The PDK used here is ASAP7 with modified .lib files: the timing, capacitance and power values were changed, while the .lef, .gds and wire RC files are unchanged. All results below are for the modified .lib, and differ from what the original PDK gives.

==> config.mk <==
export PLATFORM = asap7
export DESIGN_NAME = wb_regfile
export DESIGN_NICKNAME = d
export VERILOG_FILES = /design/src/rtl/wb_regfile.sv
export SDC_FILE = /design/constraint.sdc
export NUM_CORES = 2
export LEC_CHECK = 0
export BC_NLDM_LIB_FILES = /design/modified/asap7sc7p5t_AO_RVT_FF_nldm_211120.lib /design/modified/asap7sc7p5t_INVBUF_RVT_FF_nldm_220122.lib /design/modified/asap7sc7p5t_OA_RVT_FF_nldm_211120.lib /design/modified/asap7sc7p5t_SIMPLE_RVT_FF_nldm_211120.lib /design/modified/asap7sc7p5t_SEQ_RVT_FF_nldm_220123.lib
export BUFFER_PORTS_ARGS = -buffer_cell BUFx2_ASAP7_75t_R
export CORE_MARGIN = 1
export CORE_UTILIZATION = 40
export CORNER = BC
export CTS_CLUSTER_SIZE = 30
export DETAILED_ROUTE_END_ITERATION = 10
export HOLD_SLACK_MARGIN = 2.0
export PLACE_DENSITY = 0.67
export SYNTH_ARGS = -nofsm -noshare
export SYNTH_HDL_FRONTEND = slang
export SYNTH_SLANG_ARGS = --single-unit
==> constraint.sdc <==
# times in ps, capacitances in fF
create_clock -name clk_i -period 1715 [get_ports clk_i]
set_input_delay 257.25 -clock clk_i [delete_from_list [all_inputs] [get_ports clk_i]]
set_output_delay 257.25 -clock clk_i [all_outputs]
set_load 5 [all_outputs]
==> src/rtl/wb_regfile.sv <==
// wb_regfile: 32x32 writeback register file with bypassed reads and a pending-write hazard scoreboard
module wb_regfile #(
    parameter int CNT_W = 2
) (
    input  logic        clk_i,
    input  logic        rst_i,
    input  logic [31:0] w_data_i,
    input  logic        w_reg_write_enable_i,
    input  logic [31:0] w_write_addr_i,
    input  logic [4:0]  d_rs1_addr_i,
    input  logic [4:0]  d_rs2_addr_i,
    input  logic        d_rs1_use_i,
    input  logic        d_rs2_use_i,
    input  logic        d_issue_i,
    input  logic        d_rd_we_i,
    input  logic [4:0]  d_rd_addr_i,
    input  logic        flush_i,
    output logic [31:0] d_rs1_data_o,
    output logic [31:0] d_rs2_data_o,
    output logic        d_hazard_o,
    output logic        err_o
);
    localparam logic [CNT_W-1:0] PEND_MAX = '1;
    logic [31:0]      regs_q [32];
    logic [31:0]      regs_d [32];
    logic [CNT_W-1:0] pend_q [32];
    logic [CNT_W-1:0] pend_d [32];
    logic             err_q, err_d;
    logic [4:0]       w_addr;
    logic             commit, inc;
    logic [31:0]      inc_v, dec_v;
    logic [CNT_W-1:0] eff1, eff2;
    logic             unused_addr_hi;
    assign unused_addr_hi = ^w_write_addr_i[31:5];
    assign w_addr = w_write_addr_i[4:0];
    assign commit = w_reg_write_enable_i && w_addr != 5'd0;
    assign inc    = d_issue_i && d_rd_we_i && d_rd_addr_i != 5'd0;
    assign inc_v  = inc ? 32'd1 << d_rd_addr_i : 32'd0;
    assign dec_v  = commit ? 32'd1 << w_addr : 32'd0;
    // a commit landing this cycle already relieves the hazard it resolves
    assign eff1 = pend_q[d_rs1_addr_i] - CNT_W'(dec_v[d_rs1_addr_i]);
    assign eff2 = pend_q[d_rs2_addr_i] - CNT_W'(dec_v[d_rs2_addr_i]);
    assign d_rs1_data_o = d_rs1_addr_i == 5'd0 ? 32'd0 :
                          dec_v[d_rs1_addr_i] ? w_data_i : regs_q[d_rs1_addr_i];
    assign d_rs2_data_o = d_rs2_addr_i == 5'd0 ? 32'd0 :
                          dec_v[d_rs2_addr_i] ? w_data_i : regs_q[d_rs2_addr_i];
    assign d_hazard_o = (d_rs1_use_i && d_rs1_addr_i != 5'd0 && eff1 != '0) ||
                        (d_rs2_use_i && d_rs2_addr_i != 5'd0 && eff2 != '0) ||
                        (d_rd_we_i && d_rd_addr_i != 5'd0 && pend_q[d_rd_addr_i] == PEND_MAX);
    assign err_o = err_q;
    always_comb begin
        regs_d = regs_q;
        pend_d = pend_q;
        err_d  = err_q || (d_issue_i && d_hazard_o);
        if (commit) regs_d[w_addr] = w_data_i;
        for (int r = 1; r < 32; r++) begin
            if (inc_v[r] && !dec_v[r]) begin
                if (pend_q[r] == PEND_MAX) err_d = 1'b1;
                else pend_d[r] = pend_q[r] + 1'b1;
            end else if (dec_v[r] && !inc_v[r]) begin
                if (pend_q[r] == '0) err_d = 1'b1;
                else pend_d[r] = pend_q[r] - 1'b1;
            end
        end
        if (flush_i) pend_d = '{default: '0};
    end
    always_ff @(posedge clk_i or posedge rst_i) begin
        if (rst_i) begin
            regs_q <= '{default: '0};
            pend_q <= '{default: '0};
            err_q  <= 1'b0;
        end else begin
            regs_q <= regs_d;
            pend_q <= pend_d;
            err_q  <= err_d;
        end
    end
endmodule

==> asap7_excerpts/config.mk <==
# Excerpt of asap7/config.mk
# A value set with ?= is a default, which the design's own settings replace.
export DONT_USE_CELLS          = *x1p*_ASAP7* *xp*_ASAP7*
export DONT_USE_CELLS          += SDF* ICG*
export PLACE_DENSITY ?= 0.60
export MIN_ROUTING_LAYER       ?= M2
export MIN_CLK_ROUTING_LAYER   ?= M4
export MAX_ROUTING_LAYER       ?= M7
==> asap7_excerpts/tech.lef <==
# Excerpt of asap7/lef/asap7_tech_1x_201209.lef
LAYER M2
  TYPE ROUTING ;
  DIRECTION HORIZONTAL ;
  WIDTH 0.018 ;
  PITCH 0.045 0.036 ;
END M2
LAYER M3
  TYPE ROUTING ;
  DIRECTION VERTICAL ;
  PITCH 0.036 ;
  WIDTH 0.018 ;
END M3
LAYER M4
  TYPE ROUTING ;
  DIRECTION HORIZONTAL ;
  PITCH 0.048 ;
  WIDTH 0.024 ;
END M4
LAYER M5
  TYPE ROUTING ;
  DIRECTION VERTICAL ;
  PITCH 0.048 ;
  WIDTH 0.024 ;
END M5
LAYER M6
  TYPE ROUTING ;
  DIRECTION HORIZONTAL ;
  PITCH 0.064 ;
  WIDTH 0.032 ;
END M6
LAYER M7
  TYPE ROUTING ;
  DIRECTION VERTICAL ;
  PITCH 0.064 ;
  WIDTH 0.032 ;
  TYPE ROUTING ;
  DIRECTION VERTICAL ;
END M7
# Excerpt of asap7/lef/asap7sc7p5t_28_R_1x_220121a.lef
SITE asap7sc7p5t
  CLASS CORE ;
  SIZE 0.054 BY 0.270 ;
END asap7sc7p5t
==> asap7_excerpts/setRC.tcl <==
# Excerpt of asap7/setRC.tcl
# kohm/um and fF/um, for estimates until the routed wires are extracted.
set_layer_rc -layer M2 -resistance 4.62311E-02 -capacitance 1.84542E-01
set_layer_rc -layer M3 -resistance 3.63251E-02 -capacitance 1.53955E-01
set_layer_rc -layer M4 -resistance 2.03083E-02 -capacitance 1.89434E-01
set_layer_rc -layer M5 -resistance 1.93005E-02 -capacitance 1.71593E-01
set_layer_rc -layer M6 -resistance 1.18619E-02 -capacitance 1.76146E-01
set_layer_rc -layer M7 -resistance 1.25311E-02 -capacitance 1.47030E-01
set_wire_rc -signal -resistance 3.23151E-02 -capacitance 1.73323E-01
set_wire_rc -clock -resistance 5.13971E-02 -capacitance 1.44549E-01
==> asap7_excerpts/modified/cells.lib <==
/* modified .lib: these are not the original PDK's values */
/* Excerpt of the modified library that the flow read. Cells: for some kinds of gate, the type with
   the most total area after synthesis. It also covers part of the worst setup path after layout.
   Some of that path's arcs have their delay table, with only the index points near the path's slews
   and loads. Where several tables fit an arc's edges, the slowest sets its delay; tables that set
   no delay on this path are left out. The other tables are samples, cut to their first index
   points. All files have the units and conditions of the first. Other cells, attributes and tables
   are omitted. */
/* /design/modified/asap7sc7p5t_AO_RVT_FF_nldm_211120.lib (modified) */
library (asap7sc7p5t_AO_RVT_FF_nldm_211120) {
  delay_model : table_lookup;
  capacitive_load_unit (1,ff);
  leakage_power_unit : "1pW";
  time_unit : "1ps";
  voltage_unit : "1V";
  nom_voltage : 0.77;
  lu_table_template (delay_template_7x7_x1) {
    variable_1 : input_net_transition;
    variable_2 : total_output_net_capacitance;
  }
  cell (AO21x1_ASAP7_75t_R) {
    area : 0.08748;
    leakage_power () {
      value : 76.274;
    }
    pin (Y) {
      direction : output;
      function : "(A1 * A2) + (B)";
      max_capacitance : 46.08;
      timing () {
        related_pin : "B";
        timing_sense : positive_unate;
        timing_type : combinational;
        when : "(!A1 * A2)";
        cell_fall (delay_template_7x7_x1) {
          index_1 ("5, 10, 20");
          index_2 ("0.72, 1.44, 2.88");
          values ( \
            "10.3403, 11.8465, 14.4633", \
            "11.1095, 12.6169, 15.226", \
            "12.5506, 14.073, 16.6978" \
          );
        }
      }
    }
    pin (A1) {
      direction : input;
      capacitance : 0.81221;
      rise_capacitance : 0.81221;
      fall_capacitance : 0.801192;
    }
    pin (A2) {
      direction : input;
      capacitance : 0.830767;
      rise_capacitance : 0.830767;
      fall_capacitance : 0.830541;
    }
    pin (B) {
      direction : input;
      capacitance : 0.831147;
      rise_capacitance : 0.821132;
      fall_capacitance : 0.831147;
    }
  }
}
/* /design/modified/asap7sc7p5t_INVBUF_RVT_FF_nldm_220122.lib (modified) */
library (asap7sc7p5t_INVBUF_RVT_FF_nldm_211120) {
  lu_table_template (delay_template_7x7_x1) {
    variable_1 : input_net_transition;
    variable_2 : total_output_net_capacitance;
  }
  cell (BUFx2_ASAP7_75t_R) {
    area : 0.0729;
    leakage_power () {
      value : 64.3642;
    }
    pin (Y) {
      direction : output;
      function : "A";
      max_capacitance : 92.16;
      timing () {
        related_pin : "A";
        timing_sense : positive_unate;
        timing_type : combinational;
        cell_fall (delay_template_7x7_x1) {
          index_1 ("5, 10, 20");
          index_2 ("5.76, 11.52");
          values ( \
            "16.8963, 22.9358", \
            "18.2972, 24.3349", \
            "21.0264, 27.0274" \
          );
        }
      }
    }
    pin (A) {
      direction : input;
      capacitance : 0.536649;
      rise_capacitance : 0.536649;
      fall_capacitance : 0.536337;
    }
  }
  cell (BUFx6f_ASAP7_75t_R) {
    area : 0.1458;
    pin (Y) {
      direction : output;
      function : "A";
      max_capacitance : 184.32;
      timing () {
        related_pin : "A";
        timing_sense : positive_unate;
        timing_type : combinational;
        cell_fall (delay_template_7x7_x1) {
          index_1 ("40, 80, 160, 320");
          index_2 ("23.04, 46.08, 92.16, 184.32");
          values ( \
            "26.4306, 34.5223, 50.3807, 81.9686", \
            "32.2862, 40.4077, 56.3077, 87.8752", \
            "40.4144, 48.5932, 64.3921, 95.9619", \
            "52.3113, 60.6989, 76.5595, 108.111" \
          );
        }
      }
    }
    pin (A) {
      direction : input;
      capacitance : 1.23984;
      rise_capacitance : 1.23984;
      fall_capacitance : 1.23655;
    }
  }
  cell (BUFx8_ASAP7_75t_R) {
    area : 0.17496;
    pin (Y) {
      direction : output;
      function : "A";
      max_capacitance : 368.64;
      timing () {
        related_pin : "A";
        timing_sense : positive_unate;
        timing_type : combinational;
        cell_fall (delay_template_7x7_x1) {
          index_1 ("5, 10");
          index_2 ("46.08, 92.16, 184.32");
          values ( \
            "28.295, 40.5271, 64.5457", \
            "29.7144, 41.9605, 65.975" \
          );
        }
      }
    }
    pin (A) {
      direction : input;
      capacitance : 0.872529;
      rise_capacitance : 0.872529;
      fall_capacitance : 0.871913;
    }
  }
  cell (INVx1_ASAP7_75t_R) {
    area : 0.04374;
    leakage_power () {
      value : 47.9458;
    }
    pin (Y) {
      direction : output;
      function : "!A";
      max_capacitance : 46.08;
      timing () {
        related_pin : "A";
        timing_sense : negative_unate;
        timing_type : combinational;
        cell_rise (delay_template_7x7_x1) {
          index_1 ("5, 10");
          index_2 ("0.72, 1.44, 2.88");
          values ( \
            "3.65512, 5.04493, 7.76641", \
            "4.69528, 6.22841, 8.93762" \
          );
        }
      }
    }
    pin (A) {
      direction : input;
      capacitance : 0.752088;
      rise_capacitance : 0.752046;
      fall_capacitance : 0.752088;
    }
  }
}
/* /design/modified/asap7sc7p5t_OA_RVT_FF_nldm_211120.lib (modified) */
library (asap7sc7p5t_OA_RVT_FF_nldm_211120) {
  lu_table_template (delay_template_7x7_x1) {
    variable_1 : input_net_transition;
    variable_2 : total_output_net_capacitance;
  }
  power_lut_template (power_template_7x7_x1) {
    variable_1 : input_transition_time;
    variable_2 : total_output_net_capacitance;
  }
  cell (OA211x2_ASAP7_75t_R) {
    area : 0.11664;
    leakage_power () {
      value : 101.08;
    }
    pin (Y) {
      direction : output;
      function : "(A1 * B * C) + (A2 * B * C)";
      max_capacitance : 92.16;
      timing () {
        related_pin : "A2";
        timing_sense : positive_unate;
        timing_type : combinational;
        cell_fall (delay_template_7x7_x1) {
          index_1 ("5, 10, 20, 40");
          index_2 ("1.44, 2.88");
          values ( \
            "15.5833, 17.5414", \
            "16.4902, 18.4405", \
            "18.6317, 20.5822", \
            "22.5784, 24.5129" \
          );
        }
      }
      timing () {
        related_pin : "C";
        timing_sense : positive_unate;
        timing_type : combinational;
        when : "(A1 * A2 * B)";
        cell_fall (delay_template_7x7_x1) {
          index_1 ("80, 160, 320");
          index_2 ("1.44, 2.88, 5.76");
          values ( \
            "35.7735, 37.9517, 41.3083", \
            "48.0278, 50.4241, 54.0864", \
            "66.3283, 69.0244, 73.1598" \
          );
        }
      }
      internal_power () {
        related_pin : "C";
        when : "(!A1 * A2 * B)";
        rise_power (power_template_7x7_x1) {
          index_1 ("5, 10, 20");
          index_2 ("1.44, 2.88, 5.76");
          values ( \
            "0.157216, 0.161326, 0.167652", \
            "0.155758, 0.159729, 0.166109", \
            "0.153949, 0.157303, 0.15926" \
          );
        }
      }
    }
    pin (A1) {
      direction : input;
      capacitance : 0.692692;
      rise_capacitance : 0.686898;
      fall_capacitance : 0.692692;
    }
    pin (A2) {
      direction : input;
      capacitance : 0.730136;
      rise_capacitance : 0.729686;
      fall_capacitance : 0.730136;
    }
    pin (B) {
      direction : input;
      capacitance : 0.559382;
      rise_capacitance : 0.559382;
      fall_capacitance : 0.550772;
    }
    pin (C) {
      direction : input;
      capacitance : 0.572494;
      rise_capacitance : 0.572494;
      fall_capacitance : 0.562102;
    }
  }
}
/* /design/modified/asap7sc7p5t_SIMPLE_RVT_FF_nldm_211120.lib (modified) */
library (asap7sc7p5t_SIMPLE_RVT_FF_nldm_250407) {
  lu_table_template (delay_template_7x7) {
    variable_1 : input_net_transition;
    variable_2 : total_output_net_capacitance;
  }
  power_lut_template (power_template_7x7) {
    variable_1 : input_transition_time;
    variable_2 : total_output_net_capacitance;
  }
  cell (AND3x1_ASAP7_75t_R) {
    area : 0.08748;
    cell_leakage_power : 67.7064;
    leakage_power () {
      value : 67.7064;
    }
    pin (Y) {
      direction : output;
      function : "(A * B * C)";
      max_capacitance : 46.08;
      timing () {
        related_pin : "A";
        timing_sense : positive_unate;
        timing_type : combinational;
        cell_rise (delay_template_7x7) {
          index_1 ("5, 10");
          index_2 ("0.72, 1.44, 2.88");
          values ( \
            "16.5154, 19.1996, 23.783", \
            "17.8321, 20.5013, 25.0776" \
          );
        }
      }
    }
    pin (A) {
      direction : input;
      capacitance : 0.783986;
      rise_capacitance : 0.782906;
      fall_capacitance : 0.783986;
    }
    pin (B) {
      direction : input;
      capacitance : 0.734936;
      rise_capacitance : 0.734936;
      fall_capacitance : 0.721531;
    }
    pin (C) {
      direction : input;
      capacitance : 0.7745;
      rise_capacitance : 0.7745;
      fall_capacitance : 0.760174;
    }
  }
  cell (NAND2x1_ASAP7_75t_R) {
    area : 0.08748;
    cell_leakage_power : 89.818;
    leakage_power () {
      value : 89.818;
    }
    pin (Y) {
      direction : output;
      function : "(!A) + (!B)";
      max_capacitance : 46.08;
      timing () {
        related_pin : "A";
        timing_sense : negative_unate;
        timing_type : combinational;
        cell_rise (delay_template_7x7) {
          index_1 ("5, 10, 20");
          index_2 ("0.72, 1.44");
          values ( \
            "5.81621, 7.3179", \
            "7.04549, 8.55615", \
            "9.22072, 11.0182" \
          );
        }
      }
      internal_power () {
        related_pin : "B";
        rise_power (power_template_7x7) {
          index_1 ("5, 10");
          index_2 ("0.72, 1.44");
          values ( \
            "0.233093, 0.254846", \
            "0.212594, 0.231467" \
          );
        }
      }
    }
    pin (A) {
      direction : input;
      capacitance : 1.4782;
      rise_capacitance : 1.4782;
      fall_capacitance : 1.43207;
    }
    pin (B) {
      direction : input;
      capacitance : 1.48035;
      rise_capacitance : 1.47815;
      fall_capacitance : 1.48035;
    }
  }
  cell (NOR2x1_ASAP7_75t_R) {
    area : 0.08748;
    cell_leakage_power : 36.2396;
    leakage_power () {
      value : 36.2396;
    }
    pin (Y) {
      direction : output;
      function : "(!A * !B)";
      max_capacitance : 46.08;
      timing () {
        related_pin : "A";
        timing_sense : negative_unate;
        timing_type : combinational;
        cell_rise (delay_template_7x7) {
          index_1 ("5, 10");
          index_2 ("0.72, 1.44, 2.88");
          values ( \
            "6.6585, 8.51233, 12.1382", \
            "7.85451, 9.76751, 13.4115" \
          );
        }
      }
    }
    pin (A) {
      direction : input;
      capacitance : 1.00228;
      rise_capacitance : 0.96853;
      fall_capacitance : 1.00228;
    }
    pin (B) {
      direction : input;
      capacitance : 1.01585;
      rise_capacitance : 1.01585;
      fall_capacitance : 1.01405;
    }
  }
  cell (OR3x1_ASAP7_75t_R) {
    area : 0.08748;
    cell_leakage_power : 80.0874;
    leakage_power () {
      value : 80.0874;
    }
    pin (Y) {
      direction : output;
      function : "(A) + (B) + (C)";
      max_capacitance : 46.08;
      timing () {
        related_pin : "A";
        timing_sense : positive_unate;
        timing_type : combinational;
        cell_rise (delay_template_7x7) {
          index_1 ("5, 10, 20");
          index_2 ("0.72, 1.44");
          values ( \
            "8.68741, 10.4975", \
            "9.91121, 11.7236", \
            "11.5828, 13.4213" \
          );
        }
      }
    }
    pin (A) {
      direction : input;
      capacitance : 0.660232;
      rise_capacitance : 0.660232;
      fall_capacitance : 0.658992;
    }
    pin (B) {
      direction : input;
      capacitance : 0.619319;
      rise_capacitance : 0.607475;
      fall_capacitance : 0.619319;
    }
    pin (C) {
      direction : input;
      capacitance : 0.652731;
      rise_capacitance : 0.639495;
      fall_capacitance : 0.652731;
    }
  }
  cell (TIEHIx1_ASAP7_75t_R) {
    area : 0.04374;
    cell_leakage_power : 0.838901;
    leakage_power () {
      value : 0.838901;
    }
    pin (H) {
      direction : output;
      function : "1";
    }
  }
  cell (XNOR2x2_ASAP7_75t_R) {
    area : 0.16038;
    cell_leakage_power : 111.143;
    leakage_power () {
      value : 111.143;
    }
    pin (Y) {
      direction : output;
      function : "(A * B) + (!A * !B)";
      max_capacitance : 92.16;
      timing () {
        related_pin : "A";
        timing_sense : non_unate;
        timing_type : combinational;
        cell_rise (delay_template_7x7) {
          index_1 ("5, 10");
          index_2 ("1.44, 2.88");
          values ( \
            "15.7588, 17.4821", \
            "16.6369, 18.3643" \
          );
        }
      }
    }
    pin (A) {
      direction : input;
      capacitance : 0.995661;
      rise_capacitance : 0.989764;
      fall_capacitance : 0.995661;
    }
    pin (B) {
      direction : input;
      capacitance : 0.933193;
      rise_capacitance : 0.933193;
      fall_capacitance : 0.84476;
    }
  }
}
/* /design/modified/asap7sc7p5t_SEQ_RVT_FF_nldm_220123.lib (modified) */
library (asap7sc7p5t_SEQ_RVT_FF_nldm_220123) {
  lu_table_template (delay_template_7x7) {
    variable_1 : input_net_transition;
    variable_2 : total_output_net_capacitance;
  }
  power_lut_template (passive_power_template_7x1) {
    variable_1 : input_transition_time;
  }
  cell (DFFASRHQNx1_ASAP7_75t_R) {
    area : 0.37908;
    leakage_power () {
      value : 217.365;
    }
    pin (QN) {
      direction : output;
      function : "IQN";
      max_capacitance : 46.08;
      timing () {
        related_pin : "CLK";
        timing_sense : non_unate;
        timing_type : rising_edge;
        cell_rise (delay_template_7x7) {
          index_1 ("5, 10");
          index_2 ("0.72, 1.44");
          values ( \
            "40.6383, 44.5234", \
            "42.3049, 46.2011" \
          );
        }
      }
    }
    pin (CLK) {
      direction : input;
      capacitance : 0.558499;
      rise_capacitance : 0.558499;
      fall_capacitance : 0.558283;
      internal_power () {
        when : "(!D * !RESETN * !SETN * !QN)";
        rise_power (passive_power_template_7x1) {
          index_1 ("5, 10, 20");
          values ( \
            "0.391365, 0.385702, 0.380217" \
          );
        }
      }
    }
    pin (D) {
      direction : input;
      capacitance : 0.692006;
      rise_capacitance : 0.692006;
      fall_capacitance : 0.688767;
    }
    pin (RESETN) {
      direction : input;
      capacitance : 0.891229;
      rise_capacitance : 0.891229;
      fall_capacitance : 0.888336;
    }
    pin (SETN) {
      direction : input;
      capacitance : 1.29255;
      rise_capacitance : 1.28994;
      fall_capacitance : 1.29255;
    }
    ff (IQN,IQNN) {
      clear : "!SETN";
      clocked_on : "CLK";
      next_state : "!D";
      preset : "!RESETN";
    }
  }
}
# results with the modified .lib
-- Use of the excerpt's cells after synthesis
- instances and area (cell ; count ; total area (um^2)):
    DFFASRHQNx1 ; 1055 ; 399.929
    NAND2x1 ; 1630 ; 142.592
    OA211x2 ; 1115 ; 130.054
    BUFx2 ; 874 ; 63.715
    OR3x1 ; 627 ; 54.850
    AO21x1 ; 343 ; 30.006
    INVx1 ; 609 ; 26.638
    AND3x1 ; 166 ; 14.522
    NOR2x1 ; 82 ; 7.173
    XNOR2x2 ; 3 ; 0.481
    BUFx6f ; 3 ; 0.437
    TIEHIx1 ; 1 ; 0.044
    other types (25) ; 1771 ; 180.675
    all cells ; 8279 ; 1051.116

-- Cell delays on the worst setup path of the routed design
Loads are pin plus wire capacitance. Wire resistance can move a delay away from a plain table lookup.
- path type: input-to-output
- input arrival: 257.2 ps
- arc by arc (cell ; timing arc ; edge in and out ; input wire delay (ps) ; slew at the input (ps) ; fanout ; output load (fF) ; arc delay (ps) ; arrival at the output (ps)):
    BUFx8 ; A->Y ; fall->fall ; 0.1 ; 0.3 ; 43 ; 53.97 ; 19.6 ; 277.0
    BUFx6f ; A->Y ; fall->fall ; 20.3 ; 73.5 ; 98 ; 123.48 ; 37.7 ; 335.0
    BUFx6f ; A->Y ; fall->fall ; 88.4 ; 283.1 ; 65 ; 84.11 ; 50.7 ; 474.1
    BUFx6f ; A->Y ; fall->fall ; 17.8 ; 96.5 ; 78 ; 98.92 ; 43.5 ; 535.4
    BUFx6f ; A->Y ; fall->fall ; 25.2 ; 116.3 ; 70 ; 87.73 ; 36.7 ; 597.3
    OA211x2 ; C->Y ; fall->fall ; 67.8 ; 216.0 ; 1 ; 1.02 ; 53.7 ; 718.8
    AO21x1 ; B->Y ; fall->fall ; 0.1 ; 11.1 ; 1 ; 0.88 ; 11.6 ; 730.5
    OA21x2 ; A2->Y ; fall->fall ; 0.0 ; 7.2 ; 1 ; 0.64 ; 11.3 ; 741.8
    AO32x1 ; B2->Y ; fall->fall ; 0.0 ; 6.2 ; 1 ; 1.67 ; 16.8 ; 758.6
    OA211x2 ; A2->Y ; fall->fall ; 0.3 ; 11.2 ; 1 ; 0.89 ; 16.0 ; 774.9
    AO21x1 ; B->Y ; fall->fall ; 0.1 ; 8.2 ; 1 ; 1.83 ; 12.8 ; 787.8
    BUFx2 ; A->Y ; fall->fall ; 0.5 ; 10.2 ; 1 ; 7.46 ; 19.1 ; 807.5
- arrival time: 809.4 ps
- data required time: 1457.8 ps
- path slack: 648.4 ps

# results with the modified .lib
==> run_results.csv <==
group,metric,value,unit
critical_path,worst_ep_arrival_time,809,ps
place,dpl.hpwl,18.6,mm
critical_path,path_class,"in2out",
clock_network,clk_path_buf_depth,3,
yosys,synth-seq-cells,1055,
critical_path,worstPathMaxFanout,98,
clock_network,clock-root-buffer,"BUFx16f",
outcome,violations,"max-slew violations",
timing,finClkSkew,7.85,ps
timing,setup_violations,0,
route,routedWlPerCell,3.56,um
timing,fmax,938,MHz
route,vias,86200,
timing,grt_setup_unrepaired,"false",
global_route,grt_pass1_vias,72500,
outcome,outcome,"finished with violations",
timing,fin_crit,1067,ps
timing,fin_setup_tns,0,ps
route,route.detailed.drc,0,
min_path,hold_class,"reg2reg",
yosys,syn_area,1050,sq um
place,io_buffers,125,
yosys,yosys-top-cells-count,"NAND2x1, OA211x2, OA21x2",
global_route,grt_max_degree,134,
critical_path,cp_num_buf_inv,6,
yosys,yosysMostFrequentCell,"NAND2x1",
final_layout,multiInputGateArea,560,sq um
critical_path,slowest_stage,"OA211x2",
route,m3_length,16.7,mm
power_and_ir_drop,total_power,0.00340,W
route,drt-m2-wl,10.0,mm
clock_network,cts_buffers,66,
run,maxCapViolations,0,
yosys,synthCells,8279,
timing,period_share,62.2,%
route,wl,33.4,mm
final_layout,seq_area,400,sq um
global_route,grt_pass1_wl,46.7,mm
clock_network,h-tree-depth,3,
final_layout,nFillCells,12700,
clock_network,hold_buffers,0,
floorplanning,die_area,2840,sq um
final_layout,num_antenna_cells,0,
floorplanning,chipHeight,53.3,um
floorplanning,ios,153,
clock_network,cts.sinks,1055,
critical_path,worstSetupEndpointType,"output pin",
floorplanning,rows,189,
timing,slew_headroom,-10.9,%
power_and_ir_drop,ir_worst_vdd,0.00126,V
yosys,synth_top_area_share,38.0,%
place,place_ws,749,ps
yosys,ys_seq_area_share,38.0,%
critical_path,worst_setup_path_start_kind,"input port",
floorplanning,die_w,53.3,um
yosys,ys.flop_type,"DFFASRHQNx1",
route,drtPass1Iterations,7,
yosys,synthTopCellsByArea,"DFFASRHQNx1, NAND2x1, OA211x2, OA21x2, BUFx2",
global_route,track_usage,13.5,%
floorplanning,core,2610,sq um
final_layout,layout.nets,8850,
final_layout,final_layout_size_suffix_gt1_share,34.6,%
clock_network,clkLatencyLatePin,70,ps
timing,finalHoldViolCount,0,
yosys,yosys.cell_types.count,37,
power_and_ir_drop,p_per_area,3070,nW/um^2
route,antenna_left,0,
yosys,yosysTopAreaCell,"DFFASRHQNx1",
critical_path,crit_required,1458,ps
clock_network,clk_pin_slew_worst_paths,15,ps
route,wl_m4,5.20,mm
critical_path,max_stage_delay,54,ps
critical_path,cp_cell_sequence,"BUFx8 > BUFx6f > BUFx6f > BUFx6f > BUFx6f > OA211x2 > AO21x1 > OA21x2 > AO32x1 > OA211x2 > AO21x1 > BUFx2",
clock_network,postCtsSetupBuffers,0,
route,viasPerCell,9.19,
timing,slew_viol_final,190,
critical_path,critical_path.top_delay_family,"buffers and inverters",
clock_network,cts_resized,0,
final_layout,syn_to_final_growth,5.39,%
timing,tightest_slew,355,ps
critical_path,worst_path_most_repeated_cell,"BUFx6f",
clock_network,cts_tree,"built",
final_layout,post-route-util,42.4,%
timing,worst_slack,648,ps
power_and_ir_drop,p_leak,645,nW
yosys,async_flop_share,100,%
route,drtIter0Drc,2632,
global_route,grt_overflow_total,0,
floorplanning,start_util,40.2,%
yosys,syn_avg_cell_area,0.127,sq um
yosys,yosysWarnings,1,
place,place.gp.congestion,0.609,
## flip-flops by register name (all words and copies together) (netlist names)
name,count
regs_q,992
err_o,1
pend_q,62
## path summary, 6_finish.rpt
path,startpoint,end,slack (ps),depth (start not counted)
worst min-delay path,regs_q[117],regs_q[117],47,2
worst min register to register,regs_q[117],regs_q[117],47,2
worst max register to register,pend_q[14],err_o,1472,7
worst max-delay path,d_rs1_addr_i[0],d_rs1_data_o[16],648,12
min in group asynchronous,rst_i,pend_q[46],198,2
max in group asynchronous,rst_i,regs_q[725],1146,6
## per-layer routing
| metal | track usage, % | vias to the layer above | share of wire (%) |
|---|---|---|---|
| M1 | - | 28400 | - |
| M2 | 29.3 | 48500 | 30 |
| M3 | 28.7 | 8296 | 50 |
| M4 | 4.10 | 960 | 16 |
| M5 | 3.72 | 40 | 4.3 |
| M6 | 0.0952 | 8 | 0.16 |
| M7 | 0.0853 | - | 0.075 |
## metrics by stage
step | std cells | hold slack, ps | cell area (sq um)
CTS | 9378 | 46.9 | 1110
global placement | 9262 | 46.5 | 1070
finish | 9379 | 47.1 | 1110
detailed placement | 9263 | 46.4 | 1070
floorplan | 9333 | 45.7 | 1100
global route | 9379 | 47.7 | 1110
## cells in the final DEF, fill, tap and decap left out, types with 72 or more instances in the layout
cell         netlist  final
AO32x1            72     72
INVx1            609    602
OA211x2         1115   1115
BUFx3             11     84
NOR2x1            82     82
DFFASRHQNx1     1055   1055
BUFx2            874    119
OR3x1            627    627
OA21x2          1113   1113
NAND2x1         1630   1619
AO21x1           343    343
TIEHIx1            1   1055
AND3x1           166    165
OR2x2            341    341
## cells by family after synthesis
| family | count (synthesis) | share of synthesized area [%] |
|---|---|---|
| simple gates | 3007 | 25.3 |
| flops | 1055 | 38.0 |
| xor+xnor | 5 | 0.0763 |
| other cells | 1 | 0.00416 |
| buf+inv | 1498 | 8.74 |
| compound gates | 2713 | 27.9 |
## power breakdown
part / leakage (nW) / switching (W) / internal (W) / total, W
clock: 25.8 / 0.000385 / 0.000583 / 0.000968
sequential: 145 / 0.000186 / 0.00127 / 0.00145
combinational: 474 / 0.000534 / 0.000440 / 0.000974
total: 645 / 0.00110 / 0.00229 / 0.00340
## layout make-up
| cell class | instances | share of cell area, % |
|---|---|---|
| multi-input combinational | 5725 | 50.6 |
| tie | 1055 | 4.17 |
| sequential | 1055 | 36.1 |
| tap | 569 | 1.50 |
| clock buffer | 93 | 2.81 |
| timing repair buffer | 251 | 2.11 |
| clock inverter | 22 | 0.329 |
| inverter | 609 | 2.42 |
## tightest hold or removal path, stage by stage, from the launching register on
cell and delay, ps:
DFFASRHQNx1 42, INVx1 7, OA21x2 12
No activity file was read; power rests on OpenSTA's default activity.
